===== config.mk =====
export PLATFORM = ihp-sg13g2
export DESIGN_NAME = v2_pulse_gen
export DESIGN_NICKNAME = d
export VERILOG_FILES = /design/src/rtl/v2_pulse_gen.sv
export SDC_FILE = /design/constraint.sdc
export NUM_CORES = 1
export LEC_CHECK = 0
export BUFFER_PORTS_ARGS = -buffer_cell sg13g2_buf_1
export CELL_PAD_IN_SITES_DETAIL_PLACEMENT = 1
export CELL_PAD_IN_SITES_GLOBAL_PLACEMENT = 1
export CORE_ASPECT_RATIO = 0.7
export CORE_UTILIZATION = 49
export CTS_CLUSTER_DIAMETER = 30
export DETAILED_ROUTE_END_ITERATION = 8
export GPL_ROUTABILITY_DRIVEN = 0
export PLACE_DENSITY_LB_ADDON = 0.1
export SETUP_SLACK_MARGIN = 0.3
export SYNTH_ARGS = -nofsm -noshare
export SYNTH_HDL_FRONTEND = slang
export SYNTH_SLANG_ARGS = --single-unit

===== constraint.sdc =====
create_clock -name clk -period 3.6 [get_ports clk]
set_input_delay 0.72 -clock clk [delete_from_list [all_inputs] [get_ports clk]]
set_output_delay 0.72 -clock clk [all_outputs]
set_load 0.02 [all_outputs]

===== src/rtl/v2_pulse_gen.sv =====
// Synthetic exponential-pulse source for self-test of the v2 shaping filter chain.
// Injects a programmable pulse train into a decaying fixed-point accumulator.
package package_settings;
   parameter int SIZE_ADC_DATA = 12;
endpackage

module v2_pulse_gen
   import package_settings::*;
#(
   parameter int          DATA_W      = SIZE_ADC_DATA,
   parameter int          FRAC_W      = 8,
   parameter int          DECAY_SHIFT = 5,
   parameter int          PERIOD_W    = 16,
   parameter int unsigned BASELINE    = 0
)(
   input  logic                clk,
   input  logic                reset,
   input  logic                start,
   input  logic                stop,
   input  logic [DATA_W-1:0]   amplitude,
   input  logic [PERIOD_W-1:0] period,
   input  logic [7:0]          count,
   output logic [DATA_W-1:0]   output_data,
   output logic                pulse_strobe,
   output logic                busy,
   output logic                done,
   output logic [1:0]          o_dbg_state
);

   localparam int ACC_W = DATA_W + FRAC_W;
   localparam logic [DATA_W-1:0] BASE_V = DATA_W'(BASELINE);

   typedef enum logic [1:0] {
      S_IDLE  = 2'd0,
      S_RUN   = 2'd1,
      S_DRAIN = 2'd2
   } state_t;

   state_t              r_state;
   state_t              w_next_state;
   logic [ACC_W-1:0]    r_acc;
   logic [DATA_W-1:0]   r_amp;
   logic [PERIOD_W-1:0] r_per;
   logic [PERIOD_W-1:0] r_pcnt;
   logic [7:0]          r_rem;

   logic                w_inj;
   logic [ACC_W-1:0]    w_decayed;
   logic [ACC_W:0]      w_acc_sum;
   logic [ACC_W-1:0]    w_acc_n;
   logic                w_drain_end;
   logic [DATA_W:0]     w_out_sum;
   logic [DATA_W-1:0]   w_out_sat;

   // start is a one-cycle request honoured only in IDLE; stop is honoured only
   // in RUN and beats an injection due in the same cycle.

   // Decay, optional injection, then clamp the accumulator to all-ones.
   always_comb begin
      w_decayed   = r_acc - (r_acc >> DECAY_SHIFT);
      w_acc_sum   = {1'b0, w_decayed} +
                    (w_inj ? {1'b0, r_amp, {FRAC_W{1'b0}}} : {(ACC_W+1){1'b0}});
      w_acc_n     = w_acc_sum[ACC_W] ? {ACC_W{1'b1}} : w_acc_sum[ACC_W-1:0];
      w_drain_end = (r_state == S_DRAIN) && (w_acc_n[ACC_W-1:FRAC_W] == '0);
      w_out_sum   = {1'b0, BASE_V} + {1'b0, w_acc_n[ACC_W-1:FRAC_W]};
      w_out_sat   = w_out_sum[DATA_W] ? {DATA_W{1'b1}} : w_out_sum[DATA_W-1:0];
   end

   always_ff @(posedge clk or negedge reset) begin
      if (!reset) begin
         r_state <= S_IDLE;
      end else begin
         r_state <= w_next_state;
      end
   end

   always_comb begin
      w_next_state = r_state;
      case (r_state)
         S_IDLE: begin
            if (start) w_next_state = S_RUN;
         end
         S_RUN: begin
            if (stop)                        w_next_state = S_DRAIN;
            else if (w_inj && r_rem == 8'd1) w_next_state = S_DRAIN;
         end
         S_DRAIN: begin
            if (w_drain_end) w_next_state = S_IDLE;
         end
         default: w_next_state = S_IDLE;
      endcase
   end

   always_comb begin
      w_inj       = (r_state == S_RUN) && (r_pcnt == '0) && !stop;
      busy        = (r_state != S_IDLE);
      o_dbg_state = r_state;
   end

   always_ff @(posedge clk or negedge reset) begin
      if (!reset) begin
         r_acc        <= '0;
         r_amp        <= '0;
         r_per        <= '0;
         r_pcnt       <= '0;
         r_rem        <= '0;
         output_data  <= BASE_V;
         pulse_strobe <= 1'b0;
         done         <= 1'b0;
      end else begin
         pulse_strobe <= w_inj;
         done         <= w_drain_end;
         output_data  <= w_out_sat;
         r_acc        <= (r_state == S_IDLE || w_drain_end) ? '0 : w_acc_n;
         case (r_state)
            S_IDLE: begin
               if (start) begin
                  r_amp  <= amplitude;
                  r_per  <= (period == '0) ? PERIOD_W'(1) : period;
                  r_rem  <= count;
                  r_pcnt <= '0;
               end
            end
            S_RUN: begin
               // rem == 0 is continuous mode and is never counted down.
               if (w_inj) begin
                  r_pcnt <= r_per - PERIOD_W'(1);
                  if (r_rem > 8'd1) r_rem <= r_rem - 8'd1;
               end else if (r_pcnt != '0) begin
                  r_pcnt <= r_pcnt - PERIOD_W'(1);
               end
            end
            default: ;
         endcase
      end
   end

endmodule


==> results of run 1 <==
## worst max-delay path, cell delays in order, from the launching register on
cell and delay [ns]:
dfrbpq_2 0.23, buf_1 0.13, xor2_1 0.13, or4_1 0.23, nor4_2 0.24, o21ai_1 0.16
and4_2 0.16, o21ai_1 0.18, buf_1 0.13, nand2_2 0.10, buf_1 0.15, nor2_1 0.10
a221oi_1 0.05, buf_2 0.12, nor3_1 0.12, mux2_1 0.15, o21ai_1 0.09, nor2b_1 0.07
and4_2 0.24, buf_2 0.14, a221oi_1 0.06
## area by class of cell
type / instances / area share [%]
clock buffers: 17 / 5.49
clock inverters: 8 / 0.319
inverters: 41 / 1.68
multi-input cells: 668 / 51.9
flip-flops and latches: 88 / 31.6
repair buffers: 164 / 8.99
## Yosys cell counts (all sizes together)
master / instances / area (um2)
inv: 41 / 229
or4: 9 / 134
nor2b: 22 / 200
nor3: 42 / 410
nand2b: 23 / 225
nand2: 78 / 570
xor2: 20 / 290
nand3: 21 / 191
nand3b: 7 / 88.9
a221oi: 26 / 377
nor4: 18 / 272
and2: 19 / 172
or3: 4 / 50.8
xnor2: 33 / 479
and4: 6 / 87.1
or2: 16 / 149
buf: 78 / 1030
mux2: 39 / 709
o21ai: 79 / 717
and3: 7 / 88.9
nor2: 72 / 530
dfrbpq: 88 / 4310
nand4: 13 / 142
a21o: 22 / 281
dlygate4sd2: 1 / 14.5
a22oi: 13 / 141
a21oi: 79 / 728
## repair_timing
item                                    CTS  global route
endpoints found under the setup margin    8            31
cloned                                    0             0
pin swaps                                 5            19
setup buffers                             6            34
resized for setup                         0            19
## kinds of logic after synthesis
| family | count (synthesis) |
|---|---|
| buffers and inverters | 120 |
| xor gates and xnor gates | 53 |
| AOI/OAI and AO/OA | 219 |
| and+or+nand+nor | 357 |
| DFF | 88 |
| muxes | 39 |
## worst paths after layout
| check | from | end |
|---|---|---|
| setup / recovery | r_acc[7]$_DFF_PN0_ | r_acc[3]$_DFF_PN0_ |
| hold / removal | r_rem[7]$_DFFE_PN0P_ | r_rem[7]$_DFFE_PN0P_ |
| setup reg to reg | r_acc[7]$_DFF_PN0_ | r_acc[3]$_DFF_PN0_ |
| hold reg to reg | r_rem[7]$_DFFE_PN0P_ | r_rem[7]$_DFFE_PN0P_ |
| max in group asynchronous | reset | r_acc[10]$_DFF_PN0_ |
| min in group asynchronous | reset | r_per[10]$_DFFE_PN0P_ |
## metrics by stage
| stage | setup slack (ns) | cells | instance area (um2) | hold WS (ns) | utilization [%] |
|---|---|---|---|---|---|
| 5_1_grt | 0.240 | 986 | 13600 | 0.322 | 54.0 |
| 3_5_place_dp | 0.203 | 921 | 12500 | 0.302 | 49.4 |
| 4_1_cts | 0.346 | 952 | 13300 | 0.310 | 52.7 |
| 6_report | 0.479 | 986 | 13600 | 0.307 | 54.0 |
| 3_3_place_gp | 0.366 | 921 | 12500 | 0.288 | 49.4 |
| 2_1_floorplan | 0.881 | 876 | 12600 | 0.268 | - |
## per-layer routing
metal	track usage, %	share of wire (%)
Metal2	25.5	51
Metal3	17.8	47
Metal4	0.0924	2.8
Metal5	0	0.0032
## sequential cells by signal (all words and copies together) (netlist names)
register,cells
pulse_strobe,1
r_pcnt,16
r_per,16
r_rem,8
done,1
r_acc,20
r_amp,12
o_dbg_state,2
output_data,12
## cells in the final DEF (no fill, tap or decap), drive strengths merged
master  count
a221oi     26
a21oi      79
nand2      78
nand3b      7
and4        6
o21ai      79
xor2       20
a21o       22
nor4       18
inv        49
mux2       39
and3        7
xnor2      33
a22oi      13
nand3      21
dfrbpq     88
or3         4
nor2       72
nor2b      22
or2        16
nor3       42
nand2b     23
nand4      13
or4         9
buf       181
and2       19
==> flow_summary_export.csv, run 1 <==
group,metric,value,unit
worst_setup_path,crit_arrival,3.28,ns
synthesis,synth_simple_gate_area_share,26.2,%
final_layout,fillCellCount,1773,
drt,route.metal3.wl,14500,um
worst_setup_path,cp.required,3.76,ns
grt,grt_max_degree,17,
placed_design,dp_hpwl,24600,um
placed_design,port_buffers,56,
worst_setup_path,crit_type,"reg2reg",
run,cap_viol_max_count,0,
timing,hold_viol,0,
drt,wl,31100,um
grt,grt_pass1_vias,6865,
synthesis,synth_compound_area_share,17.8,%
cts,cts_tree,"built",
drt,drc,0,
synthesis,synth_cell_types,42,
timing,worstMarginPinSlew,0.497,ns
min_path,holdPathStages,2,
cts,clk_pin_slew,0.03,ns
run_status,outcome,"finished, violations left",
cts,clock_latency,0.30,ns
drt,ant_nets,0,
grt,antenna_found_initial,0,
die,fp.dieW,227,um
timing,rsz0062_at_grt,"false",
final_layout,antenna_cells,0,
drt,wl_metal4,860,um
final_layout,area_growth,8.20,%
drt,drt_pass1_iterations,5,
timing,min_period_over_period,86.7,%
grt,grtUsageTotal,10.6,%
synthesis,yosysWarningCount,1,
timing,period_needed,3.12,ns
die,floorplan.rows,35,
cts,cts-htree-levels,4,
timing,clock_skew,0.00698,ns
grt,grt_first_pass_wirelength,47600,um
cts,cts.path.max_buffers,2,
synthesis,synth_comb_area_leader,"simple AND/OR/NAND/NOR gates",
cts,cts_hold_buf,0,
worst_setup_path,critPathLaunchType,"flip-flop",
run_status,violations,"fanout limit",
synthesis,synthXorXnorAreaFrac,6.10,%
synthesis,ys_seq_area_share,34.2,%
drt,drtIter0Drc,371,
synthesis,synth_mux_area_share,5.62,%
synthesis,synth_area,0.0126,mm2
synthesis,syn_inst,876,
final_layout,drive_above_1_share,7.20,%
timing,drv_fanout,1,
die,ios,57,
die,start_util,49.9,%
synthesis,synth-seq-cells,88,
worst_setup_path,r2r_cells,20,
die,die_area,0.0384,mm2
synthesis,syn_nets,916,
min_path,hold_path.class,"reg2reg",
synthesis,syn_area_per_cell,14.4,um2
worst_setup_path,cp_max_fo,8,
final_layout,seq_area,0.00432,mm2
timing,max_freq,320,MHz
die,num_tap_cells,0,
cts,clkSinkCount,88,
final_layout,nets,1020,
worst_setup_path,cp-end-kind,"flip-flop",
die,die_h,169,um
drt,wl_per_cell,31.5,um
die,fp.coreArea,0.0253,mm2
timing,relSlewSlack,80.2,%
cts,cts_buffers,17,
cts,root_buffer,"buf_8",
timing,finalMaxSlewViolations,0,
drt,metal2_length,15700,um
worst_setup_path,r2r_slack,0.48,ns
drt,vias_per_cell,6.86,
grt,overflow,0,
final_layout,multiInputGateArea,0.00708,mm2
timing,tns,0,ns
timing,final-setup-viol-count,0,
drt,via_count,6768,
Power of run 1 is not shown: default switching activity piles up to over one toggle a cycle in this logic, so the estimate is an artifact.
==> inputs of run 2 (changes only) <==
==> constraint.sdc (replaced) <==
create_clock -name clk -period 3.6 [get_ports clk]
set_input_delay 0.36 -clock clk [delete_from_list [all_inputs] [get_ports clk]]
set_output_delay 0.36 -clock clk [all_outputs]
set_load 0.02 [all_outputs]
==> run 2 against run 1 <==
Compared with the run above: final cell count decreased by 1.0%; clock skew decreased by 0.0016 ns; the run still ends with fanout limit unresolved; largest cell class unchanged; critical path type unchanged; highest routed layer is now Metal4; critical endpoint is now r_acc[6]$_DFF_PN0_; count of clock-buffer cells in the layout unchanged; die area unchanged; non-clock buffer count decreased by 10; critical path depth unchanged.
==> flow_summary_export.csv, run 2 (synthesized netlist as in run 1, its figures left out) <==
group,metric,value,unit
min_path,hold_path.class,"in2reg",
drt,wl_per_cell,32.2,um
timing,finalMaxSlewViolations,0,
die,ios,57,
placed_design,port_buffers,56,
grt,busiest_layer,"Metal2",
die,die_h,169,um
cts,cts_tree,"built",
drt,drc,0,
drt,drtIter0Drc,437,
final_layout,reg.largest.list,"r_acc x20, r_pcnt x16, r_per x16",
final_layout,final_common_cell,"buf_1",
grt,grt_pass1_vias,6917,
grt,grt_first_pass_wirelength,48500,um
drt,ant_nets,0,
cts,clock_latency,0.30,ns
die,fp.dieW,227,um
grt,antenna_found_initial,0,
cts,cts.path.max_buffers,2,
die,floorplan.rows,35,
drt,via_count,6685,
die,die_area,0.0384,mm2
run_status,outcome,"finished, violations left",
drt,vias_per_cell,6.85,
worst_setup_path,cp_max_fo,8,
timing,hold_viol,0,
cts,cts_hold_buf,0,
cts,clkSinkCount,88,
timing,min_period_over_period,87.5,%
timing,final-setup-viol-count,0,
run,cap_viol_max_count,0,
timing,holdWs,0.226,ns
final_layout,fillCellCount,1781,
die,start_util,49.9,%
timing,worstMarginPinSlew,0.440,ns
grt,grt_max_degree,17,
run_status,violations,"fanout limit",
timing,tns,0,ns
placed_design,dp_hpwl,24500,um
final_layout,antenna_cells,0,
drt,drt_pass1_iterations,5,
die,fp.coreArea,0.0253,mm2
final_layout,regMostFlops,"r_acc",
timing,relSlewSlack,82.5,%
min_path,holdPathStages,3,
final_layout,area_growth,7.55,%
final_layout,nets,1010,
timing,setup_slack,0.449,ns
grt,overflow,0,
worst_setup_path,cp-end-kind,"flip-flop",
die,num_tap_cells,0,
timing,max_freq,317,MHz
timing,period_needed,3.15,ns
cts,clk_pin_slew,0.03,ns
worst_setup_path,crit_type,"reg2reg",
worst_setup_path,r2r_cells,20,
placed_design,dp_slack,0.232,ns
grt,grtUsageTotal,10.8,%
final_layout,drive_above_1_share,7.99,%
timing,drv_fanout,1,
worst_setup_path,cp.required,3.76,ns
worst_setup_path,crit_arrival,3.31,ns
timing,rsz0062_at_grt,"true",
cts,cts-htree-levels,4,
cts,cts_buffers,17,
cts,root_buffer,"buf_8",
grt,grt.metal3_usage,18.2,%
final_layout,mostFrequentLayoutCells,"buf_1, dfrbpq_1, o21ai_1",
grt,grt_use_metal4,0.289,%
timing,clock_skew,0.00533,ns
grt,metal2_usage,25.7,%
worst_setup_path,critPathLaunchType,"flip-flop",
drt,wl,31400,um
final_layout,largest_reg_flops,20,
## run 2: changes by cell type in the layout (fill, tap and decap cells not counted), sizes merged
cell,delta
buf,-10
## run 2: metal layers
metal / vias to the layer above / wire [um]
Metal5: - / 0
Metal4: 0 / 1130
Metal3: 187 / 14800
Metal2: 3193 / 15500
Metal1: 3305 / -
## run 2: through the flow
step	instance area (um2)	instances	util, %
6_report	13600	976	53.7
2_1_floorplan	12600	876	-
3_3_place_gp	12500	918	49.3
4_1_cts	13300	955	52.8
5_1_grt	13600	976	53.7
3_5_place_dp	12500	918	49.3
## run 2: path summary, 6_finish.rpt
| path | startpoint | to | slack, ns |
|---|---|---|---|
| setup reg to reg | r_acc[9]$_DFF_PN0_ | r_acc[6]$_DFF_PN0_ | 0.45 |
| min in group asynchronous | reset | r_rem[7]$_DFFE_PN0P_ | 0.32 |
| setup / recovery | r_acc[9]$_DFF_PN0_ | r_acc[6]$_DFF_PN0_ | 0.45 |
| max in group asynchronous | reset | output_data[10]$_DFF_PN0_ | 2.50 |
| hold reg to reg | r_rem[6]$_DFFE_PN0P_ | r_rem[6]$_DFFE_PN0P_ | 0.31 |
| hold / removal | count[0] | r_rem[0]$_DFFE_PN0P_ | 0.23 |
## run 2: timing repair
action / CTS / global route
resized for setup: 1 / 23
pin swaps: 8 / 15
setup endpoints to repair: 8 / 26
setup buffers: 12 / 21
## run 2: layout make-up
cell class	count	area [um2]	area share (%)
clock inverters	8	43.5	0.321
inverters	41	229	1.69
flip-flops and latches	88	4320	31.8
multi-input cells	668	7070	52.1
repair buffers	154	1150	8.51
clock buffers	17	749	5.52
## run 2: critical path, cell delays in order, from the launching register on
cell and delay, ns:
dfrbpq_2 0.26, xor2_1 0.20, buf_1 0.12, or2_1 0.11, nor4_2 0.06, buf_2 0.10, or2_2 0.15, a221oi_1 0.16
buf_2 0.13, nand3_1 0.13, a22oi_1 0.12, a22oi_1 0.19, buf_1 0.11, nor2_1 0.08, xor2_1 0.20, and4_1 0.22
o21ai_1 0.13, nor2b_1 0.08, and4_2 0.25, buf_2 0.15, a221oi_1 0.06
Power of run 2 is left out for the same reason.
==> inputs of run 3 (changes only) <==
PLACE_DENSITY = 0.8   (was not set)
PLACE_DENSITY_LB_ADDON = not set   (was 0.1)
==> run 3 against run 2 <==
Compared with the run above: the flow still finishes with violations (fanout limit); sequential share of layout area shrank 0.075 points; final cell count grew 0.41%; final area barely moved; fmax barely moved; die area stayed put; clock skew up 0.0025 ns; setup slack gained 0.00050 ns; first-iteration DRC count is 12% lower; worst hold slack better by 0.023 ns; register-to-register slack hardly changed; routed wire length about the same; via count is 1.0% higher.
==> flow_summary_export.csv, run 3 (synthesized netlist as in run 1, its figures left out) <==
group,metric,value,unit
die,floorplan.rows,35,
cts,clock_latency,0.30,ns
drt,drc,0,
drt,drt_pass1_iterations,4,
timing,final-setup-viol-count,0,
worst_setup_path,cp_max_fo,8,
drt,via_count,6753,
run,cap_viol_max_count,0,
cts,cts_buffers,17,
worst_setup_path,cp_slowest_stage_delay,0.29,ns
drt,ant_nets,0,
worst_setup_path,cp_slowest_cell,"dfrbpq_1",
timing,max_freq,317,MHz
cts,clk_pin_slew,0.03,ns
final_layout,final_common_cell,"buf_1",
die,num_tap_cells,0,
drt,wl,31400,um
drt,vias_per_cell,6.89,
grt,overflow,0,
drt,metal2_length,15900,um
die,fp.coreArea,0.0253,mm2
final_layout,antenna_cells,0,
final_layout,seq_area,0.00431,mm2
final_layout,fillCellCount,1785,
worst_setup_path,cp.required,3.75,ns
final_layout,largest_reg_flops,20,
final_layout,area_growth,7.62,%
grt,grt_first_pass_wirelength,48100,um
grt,grtUsageTotal,10.8,%
worst_setup_path,crit_arrival,3.30,ns
timing,finalMaxSlewViolations,0,
final_layout,reg.largest.list,"r_acc x20, r_pcnt x16, r_per x16",
cts,root_buffer,"buf_8",
timing,rsz0062_at_grt,"false",
worst_setup_path,critPathLaunchType,"flip-flop",
run_status,outcome,"finished, violations left",
timing,hold_viol,0,
grt,antenna_found_initial,0,
timing,clock_skew,0.00786,ns
timing,worstMarginPinSlew,0.420,ns
die,die_h,169,um
cts,cts.path.max_buffers,2,
timing,period_needed,3.15,ns
timing,min_period_over_period,87.5,%
cts,clkSinkCount,88,
worst_setup_path,crit_type,"reg2reg",
final_layout,drive_above_1_share,6.53,%
final_layout,stdcell_count,980,
min_path,hold_path.class,"in2reg",
die,fp.dieW,227,um
worst_setup_path,cp_cell_sequence,"xor2_1 -> or2_1 -> nor4_2 -> or2_2 -> a221oi_1 -> buf_1 -> a21o_1 -> a22oi_1 -> a22oi_1 -> nor3_2 -> nor2_2 -> a22oi_1 -> buf_1 -> buf_1 -> nand2_1 -> a21oi_1 -> o21ai_1 -> buf_2 -> buf_2 -> a221oi_1",
placed_design,port_buffers,56,
placed_design,dp_hpwl,24200,um
cts,cts_tree,"built",
die,die_area,0.0384,mm2
drt,wl_metal4,1090,um
die,start_util,49.9,%
final_layout,nets,1014,
drt,route.metal3.wl,14300,um
cts,cts-htree-levels,4,
drt,wl_per_cell,32.0,um
final_layout,regMostFlops,"r_acc",
run_status,violations,"fanout limit",
die,ios,57,
timing,drv_fanout,1,
grt,grt_pass1_vias,6920,
worst_setup_path,cp-end-kind,"flip-flop",
drt,drtIter0Drc,386,
final_layout,multiInputGateArea,0.00705,mm2
grt,grt_max_degree,17,
timing,relSlewSlack,83.3,%
placed_design,dpl.cell_count,918,
timing,tns,0,ns
final_layout,mostFrequentLayoutCells,"buf_1, dfrbpq_1, o21ai_1",
==> run 3: final cells by class <==
| cell class | instances | share of cell area [%] |
|---|---|---|
| Inverter | 41 | 1.68 |
| Clock buffer | 17 | 5.52 |
| Clock inverter | 8 | 0.321 |
| Timing Repair Buffer | 158 | 8.75 |
| Sequential cell | 88 | 31.8 |
| Multi-Input combinational cell | 668 | 52.0 |
==> run 3: path summary, 6_finish.rpt <==
path	endpoint	start	depth (start not counted)	slack (ns)
max	r_acc[7]$_DFF_PN0_	r_acc[10]$_DFF_PN0_	20	0.45
min	r_amp[8]$_DFFE_PN0P_	amplitude[8]	2	0.25
max reg2reg	r_acc[7]$_DFF_PN0_	r_acc[10]$_DFF_PN0_	20	0.45
min reg2reg	r_pcnt[2]$_DFFE_PN0P_	r_pcnt[2]$_DFFE_PN0P_	2	0.31
max in group asynchronous	r_acc[11]$_DFF_PN0_	reset	4	2.40
min in group asynchronous	r_per[8]$_DFFE_PN0P_	reset	1	0.41
==> run 3: through the flow <==
step	hold slack, ns	area, um2	utilization [%]	worst slack (ns)
2_1_floorplan	0.268	12600	-	1.05
6_report	0.250	13600	53.7	0.449
3_5_place_dp	0.306	12500	49.3	0.187
5_1_grt	0.222	13600	53.7	0.215
3_3_place_gp	0.280	12500	49.3	0.357
4_1_cts	0.222	13300	52.7	0.304
==> run 3: per-layer routing <==
metal	GRT usage (%)	vias to the layer above	part of all wire, %
Metal1	-	3312	-
Metal2	25.9	3226	50
Metal3	17.4	206	45
Metal4	0.427	9	3.5
Metal5	0.182	-	0.57
==> run 3: what timing repair did <==
item / 4_1_cts / 5_1_grt
hold endpoints to repair: 0 / 0
setup endpoints to repair: 8 / 34
setup buffers: 9 / 28
resized for setup: 0 / 11
hold buffers: 0 / 0
pin swaps: 5 / 14
gates cloned: 0 / 0
==> run 3: critical path: cells and delay by family (launching register included) <==
family | cells | cell delay (ns)
AO/OA/AOI/OAI | 8 | 1.00
XOR/XNOR | 1 | 0.19
buffers and inverters | 5 | 0.63
flip-flops | 1 | 0.29
AND/OR/NAND/NOR | 6 | 0.89
Power of run 3 is left out for the same reason.
